`config.mk`:
```
export PLATFORM = ihp-sg13g2
export DESIGN_NAME = alu_op_sequencer
export DESIGN_NICKNAME = d
export VERILOG_FILES = /design/src/rtl/alu_op_sequencer.sv
export SDC_FILE = /design/constraint.sdc
export NUM_CORES = 1
export LEC_CHECK = 0
export BUFFER_PORTS_ARGS = -buffer_cell sg13g2_buf_2
export CAP_MARGIN = 20
export CELL_PAD_IN_SITES_DETAIL_PLACEMENT = 0
export CELL_PAD_IN_SITES_GLOBAL_PLACEMENT = 1
export CORE_ASPECT_RATIO = 2
export CORE_MARGIN = 22
export CORE_UTILIZATION = 44
export DETAILED_ROUTE_END_ITERATION = 7
export PLACE_DENSITY_LB_ADDON = 0.1
export SLEW_MARGIN = 10
export SYNTH_ARGS = -nofsm -noshare
export SYNTH_HDL_FRONTEND = slang
export SYNTH_SLANG_ARGS = --single-unit
```
`constraint.sdc`:
```
create_clock -name clk -period 2.5 [get_ports clk]
set_input_delay 0.5 -clock clk [delete_from_list [all_inputs] [get_ports clk]]
set_output_delay 0.5 -clock clk [all_outputs]
set_load 0.01 [all_outputs]
```
`src/rtl/alu_op_sequencer.sv`:
```
// Sequences one ALU operation per request: maps opcode, drives ALU ports, captures result/ZERO.
// Latency 2 cycles (legal) / 1 cycle (illegal); response held until rsp_ready, req_ready low meanwhile.
module alu_op_sequencer #(
    parameter int COUNT_W = 16
) (
    input  logic               clk,
    input  logic               rst_n,
    input  logic               req_valid,
    output logic               req_ready,
    input  logic [2:0]         req_op,
    input  logic [31:0]        req_a,
    input  logic [31:0]        req_b,
    output logic [31:0]        alu_a,
    output logic [31:0]        alu_b,
    output logic [3:0]         alu_control,
    input  logic [31:0]        alu_out,
    input  logic               alu_zero,
    output logic               rsp_valid,
    input  logic               rsp_ready,
    output logic [31:0]        rsp_data,
    output logic               rsp_zero,
    output logic               rsp_neg,
    output logic               rsp_err,
    output logic [COUNT_W-1:0] op_count
);

    typedef enum logic [1:0] {
        IDLE = 2'd0,
        EXEC = 2'd1,
        RESP = 2'd2
    } state_t;

    localparam logic [2:0] OP_CMP     = 3'b110;
    localparam logic [2:0] OP_ILLEGAL = 3'b111;

    state_t             state_q, state_d;
    logic               req_ready_q, req_ready_d;
    logic               rsp_valid_q, rsp_valid_d;
    logic [31:0]        alu_a_q, alu_a_d;
    logic [31:0]        alu_b_q, alu_b_d;
    logic [3:0]         alu_control_q, alu_control_d;
    logic [2:0]         op_q, op_d;
    logic [31:0]        rsp_data_q, rsp_data_d;
    logic               rsp_zero_q, rsp_zero_d;
    logic               rsp_neg_q, rsp_neg_d;
    logic               rsp_err_q, rsp_err_d;
    logic [COUNT_W-1:0] op_count_q, op_count_d;

    logic [3:0] mapped_ctl;

    always_comb begin
        mapped_ctl = 4'b0000;
        case (req_op)
            3'b000:  mapped_ctl = 4'b0000;
            3'b001:  mapped_ctl = 4'b0001;
            3'b010:  mapped_ctl = 4'b0010;
            3'b011:  mapped_ctl = 4'b0110;
            3'b100:  mapped_ctl = 4'b0111;
            3'b101:  mapped_ctl = 4'b1100;
            3'b110:  mapped_ctl = 4'b0110;
            default: mapped_ctl = 4'b0000;
        endcase
    end

    always_comb begin
        state_d       = state_q;
        req_ready_d   = req_ready_q;
        rsp_valid_d   = rsp_valid_q;
        alu_a_d       = alu_a_q;
        alu_b_d       = alu_b_q;
        alu_control_d = alu_control_q;
        op_d          = op_q;
        rsp_data_d    = rsp_data_q;
        rsp_zero_d    = rsp_zero_q;
        rsp_neg_d     = rsp_neg_q;
        rsp_err_d     = rsp_err_q;
        op_count_d    = op_count_q;

        case (state_q)
            IDLE: begin
                if (req_valid && req_ready_q) begin
                    op_d        = req_op;
                    req_ready_d = 1'b0;
                    // Illegal ops never touch the ALU ports, so the ALU stays on a defined code.
                    if (req_op == OP_ILLEGAL) begin
                        rsp_data_d  = 32'h0;
                        rsp_zero_d  = 1'b0;
                        rsp_neg_d   = 1'b0;
                        rsp_err_d   = 1'b1;
                        rsp_valid_d = 1'b1;
                        state_d     = RESP;
                    end else begin
                        alu_a_d       = req_a;
                        alu_b_d       = req_b;
                        alu_control_d = mapped_ctl;
                        state_d       = EXEC;
                    end
                end
            end
            EXEC: begin
                rsp_data_d  = (op_q == OP_CMP) ? 32'h0 : alu_out;
                rsp_zero_d  = alu_zero;
                rsp_neg_d   = alu_out[31];
                rsp_err_d   = 1'b0;
                rsp_valid_d = 1'b1;
                state_d     = RESP;
            end
            RESP: begin
                if (rsp_ready) begin
                    rsp_valid_d = 1'b0;
                    req_ready_d = 1'b1;
                    op_count_d  = op_count_q + {{(COUNT_W-1){1'b0}}, 1'b1};
                    state_d     = IDLE;
                end
            end
            default: begin
                state_d     = IDLE;
                req_ready_d = 1'b1;
                rsp_valid_d = 1'b0;
            end
        endcase
    end

    always_ff @(posedge clk) begin
        if (!rst_n) begin
            state_q       <= IDLE;
            req_ready_q   <= 1'b1;
            rsp_valid_q   <= 1'b0;
            alu_a_q       <= 32'h0;
            alu_b_q       <= 32'h0;
            alu_control_q <= 4'b0000;
            op_q          <= 3'b000;
            rsp_data_q    <= 32'h0;
            rsp_zero_q    <= 1'b0;
            rsp_neg_q     <= 1'b0;
            rsp_err_q     <= 1'b0;
            op_count_q    <= '0;
        end else begin
            state_q       <= state_d;
            req_ready_q   <= req_ready_d;
            rsp_valid_q   <= rsp_valid_d;
            alu_a_q       <= alu_a_d;
            alu_b_q       <= alu_b_d;
            alu_control_q <= alu_control_d;
            op_q          <= op_d;
            rsp_data_q    <= rsp_data_d;
            rsp_zero_q    <= rsp_zero_d;
            rsp_neg_q     <= rsp_neg_d;
            rsp_err_q     <= rsp_err_d;
            op_count_q    <= op_count_d;
        end
    end

    assign req_ready   = req_ready_q;
    assign rsp_valid   = rsp_valid_q;
    assign alu_a       = alu_a_q;
    assign alu_b       = alu_b_q;
    assign alu_control = alu_control_q;
    assign rsp_data    = rsp_data_q;
    assign rsp_zero    = rsp_zero_q;
    assign rsp_neg     = rsp_neg_q;
    assign rsp_err     = rsp_err_q;
    assign op_count    = op_count_q;

endmodule

```
==> flow_metrics.env <==
export IMPL_status="finished, violations left"
export IMPL_violations="max-fanout violations"
export IMPL_initial_utilization_pct=44.9
export IMPL_ys_ff_latch=126
export IMPL_crit_type="input pin to flip-flop"
export IMPL_ys_seq_area_share_pct=58.5
export IMPL_slowest_delay_ns=0.23
export IMPL_power_frac_seq_pct=48.1
export IMPL_final_max_slew_viol_count=0
export IMPL_finish_utilization_pct=63.0
export IMPL_maxCapViolCount=0
export IMPL_pwr_density_cell_mw_per_mm2=410
export IMPL_fin_nets=1031
export IMPL_rows=57
export IMPL_grt_pass1_vias=5165
export IMPL_ctsLongestPathBuffers=3
export IMPL_cts_tree="built"
export IMPL_p_sw_mw=1.04
export IMPL_via_count=4651
export IMPL_worst_path_most_repeated_cell="buf_1"
export IMPL_cp_start_kind="input pin"
export IMPL_clk_pin_slew_ns=0.02
export IMPL_worst_path_max_fanout=8
export IMPL_cts_setup_buffers=0
export IMPL_p_sw_share_pct=17.2
export IMPL_cts_sinks=126
export IMPL_rsz0062_at_grt="no"
export IMPL_wl_per_cell_um=27.0
export IMPL_dieHeight_um=263
export IMPL_dieArea_mm2=0.0404
export IMPL_cts_resized=0
export IMPL_critical_path_required_ns=2.75
export IMPL_die_w_um=153
export IMPL_core_area_mm2=0.0235
export IMPL_synthMuxAreaShare_pct=12.0
export IMPL_hold_viol_final=0
export IMPL_drtIter0Drc=156
export IMPL_max_slew_margin_pct=79.0
export IMPL_cts_max_level=5
export IMPL_firstDrtPassIters=4
export IMPL_synthCells=519
export IMPL_taps=0
export IMPL_dp_hpwl_mm=20.3
export IMPL_timing_rr_start="state_q[0]"
export IMPL_p_clk_share_pct=43.7
export IMPL_cts_buffers=49
export IMPL_post_route_period_util_pct=60.9
export IMPL_yosysWarnings=1
export IMPL_grt_total_usage_pct=8.48
export IMPL_cp_end_kind="flip-flop"
export IMPL_cp_data_arrival_time_ns=1.77
export IMPL_ir_worst_vdd_mv=5.55
export IMPL_drc=0
export IMPL_grt_overflow_total=0
export IMPL_synth_distinct_cells=33
export IMPL_holdPathEnd="alu_control[2]"
export IMPL_reg2reg_slack_ns=1.08
export IMPL_diodes=0
export IMPL_antenna_left=0
export IMPL_cp_buffers_inverters=4
export IMPL_synth_comb_area_leader="simple AND/OR/NAND/NOR gates"
export IMPL_fin_crit_ns=1.52
export IMPL_path_delay_family="buffers and inverters"
export IMPL_fillCellCount=1220
export IMPL_routed_wl_mm=25.1
export IMPL_clkLatencyLatePin_ns=0.36
export IMPL_power_internal_mw=5.03
export IMPL_holdCritStartpoint="alu_control[2]"
export IMPL_synth_area_mm2=0.0105
export IMPL_whs_path_depth=2
export IMPL_holdWs_ns=0.287
export IMPL_cts_root_buffer="buf_8"
export IMPL_synth_avg_cell_area_um2=20.3
export IMPL_max_freq_mhz=656
export IMPL_setup_violations_final=0
export IMPL_areaGrowthSynthToFinish_pct=40.3
export IMPL_synth_xor_area_share_pct=1.24
export IMPL_port_buffers=224
export IMPL_r2r_end="alu_b[13]"
export IMPL_cp_slowest_cell="buf_1"
export IMPL_drv_fanout=1
export IMPL_pwr_share_comb_pct=8.3
export IMPL_clock_skew_ns=0.00872
export IMPL_drive_gt1_share_pct=31.1
export IMPL_post_drt_via_cell_ratio=5.02
export IMPL_worstRegToRegCells=7
export IMPL_hold_class="flip-flop to flip-flop"
export IMPL_p_leak_nw=645
export IMPL_antenna_found_initial=0
export IMPL_tightest_slew_ns=0.526
export IMPL_io_pins=225
export IMPL_yosys_area_share_simple_pct=13.7
export IMPL_grt_first_pass_wirelength_mm=37.4
export IMPL_path_cells="buf_2 -> nand3_1 -> nand3_1 -> buf_1 -> buf_1 -> buf_1 -> mux2_1 -> and2_1"
export IMPL_holdBufCountCts=0
export IMPL_grt_max_degree=17
export IMPL_setup_tns_ns=0
export IMPL_place_congestion=0.613
export IMPL_synth_compound_area_share_pct=8.58
-- worst register-to-register path: stages (launching register included) --
cell      delay, ns
dfrbpq_1       0.24
nor2_2         0.13
nand3_1        0.17
buf_1          0.22
buf_1          0.15
buf_1          0.16
mux2_1         0.17
and2_1         0.09
-- power groups by stage --
stage / clock network [mW] / logic [mW] / registers [mW]
6_report: 2.65 / 0.502 / 2.92
5_1_grt: 2.77 / 0.554 / 2.93
4_1_cts: 2.68 / 0.506 / 2.92
3_5_place_dp: 0 / 0.501 / 2.94
3_3_place_gp: 0 / 0.496 / 2.94
2_1_floorplan: 0 / 0.316 / 2.95
-- metal layers --
metal   vias to the layer above  wire length [µm]  track usage [%]
Metal4                        0               464            0.171
Metal2                     2059             12900             20.8
Metal3                       45             11700             13.8
Metal5                        -                 0                0
Metal1                     2547                 -                -
-- Yosys cell counts --
cell | n | area [µm²]
a21oi_1 | 46 | 417
and4_1 | 1 | 14.5
tiehi | 1 | 7.26
a21o_1 | 1 | 12.7
or2_2 | 1 | 10.9
dfrbpq_1 | 126 | 6170
or3_1 | 7 | 88.9
buf_8 | 9 | 212
buf_16 | 2 | 90.7
nand2b_1 | 3 | 27.2
buf_4 | 4 | 58.1
nand4_1 | 5 | 54.4
nand3b_1 | 1 | 12.7
xnor2_1 | 2 | 29.0
a21oi_2 | 1 | 14.5
and2_1 | 75 | 680
a22oi_1 | 1 | 10.8
xor2_1 | 7 | 102
or2_1 | 2 | 18.1
nor2b_1 | 2 | 18.1
mux2_1 | 59 | 1070
nor2_2 | 1 | 10.9
o21ai_1 | 48 | 435
inv_1 | 9 | 49.0
buf_1 | 21 | 152
buf_2 | 6 | 54.4
and3_1 | 1 | 12.7
nor2_1 | 13 | 94.3
nand2_1 | 43 | 312
nor3_1 | 2 | 18.1
a221oi_1 | 1 | 14.5
nand3_1 | 8 | 72.6
mux2_2 | 10 | 200
-- cells in the final DEF, fill, tap and decap left out, types with 2 or more instances in the layout --
cell type and instances:
buf_2 226, dfrbpq_1 126, tiehi 126, and2_1 75, mux2_1 59, o21ai_1 48
buf_1 48, a21oi_1 46, nand2_1 43, buf_8 33, buf_16 16, nor2_1 13
inv_1 11, mux2_2 10, nand3_1 8, or3_1 7, xor2_1 7, nand4_1 5
nand2b_1 3, xnor2_1 2, nor2b_1 2, or2_1 2, nor3_1 2
-- cell families (layout without fill, tap and decap cells) --
kind of cell / count (synthesis) / in the layout
buf+inv: 51 / 334
flops: 126 / 126
xor+xnor: 9 / 9
simple gates: 165 / 165
mux: 69 / 69
compound gates: 98 / 98
other cells: 1 / 126
-- flip-flops by register name (all words and copies together) (netlist names) --
register and count:
alu_a 32, alu_b 32, rsp_data 32, op_count 16, alu_control 4, op_q 3
state_q 2, req_ready 1, rsp_err 1, rsp_neg 1, rsp_valid 1, rsp_zero 1
-- worst max-delay path by stage --
stage,startpoint,endpoint,slack [ns],depth (start not counted)
after floorplan,req_op[2],alu_b[14],1.15,8
after detailed placement,req_op[1],alu_b[10],0.58,8
final,req_op[1],alu_b[13],0.98,8
after CTS,req_op[1],alu_b[10],0.96,8
after global routing,req_op[1],alu_b[10],0.83,8
after global placement,req_op[1],alu_b[17],0.64,8
-- cell type report --
class                           count  area [µm²]  share of cell area, %
Clock buffer                       49        1500                   10.2
Clock inverter                      2        10.9                 0.0735
Inverter                            9        49.0                  0.331
Multi-Input combinational cell    341        3750                   25.3
Sequential cell                   126        6170                   41.7
Tie cell                          126         914                   6.18
Timing Repair Buffer              274        2400                   16.2
-- through the flow --
step | setup slack [ns] | area [µm²] | power, mW | cells
floorplan | 1.15 | 11500 | 3.27 | 644
global placement | 0.645 | 13300 | 3.43 | 876
detailed placement | 0.583 | 13300 | 3.44 | 876
CTS | 0.962 | 14800 | 6.10 | 927
global route | 0.829 | 14800 | 6.25 | 927
finish | 0.977 | 14800 | 6.07 | 927
No activity file was read; power rests on OpenSTA's default activity.
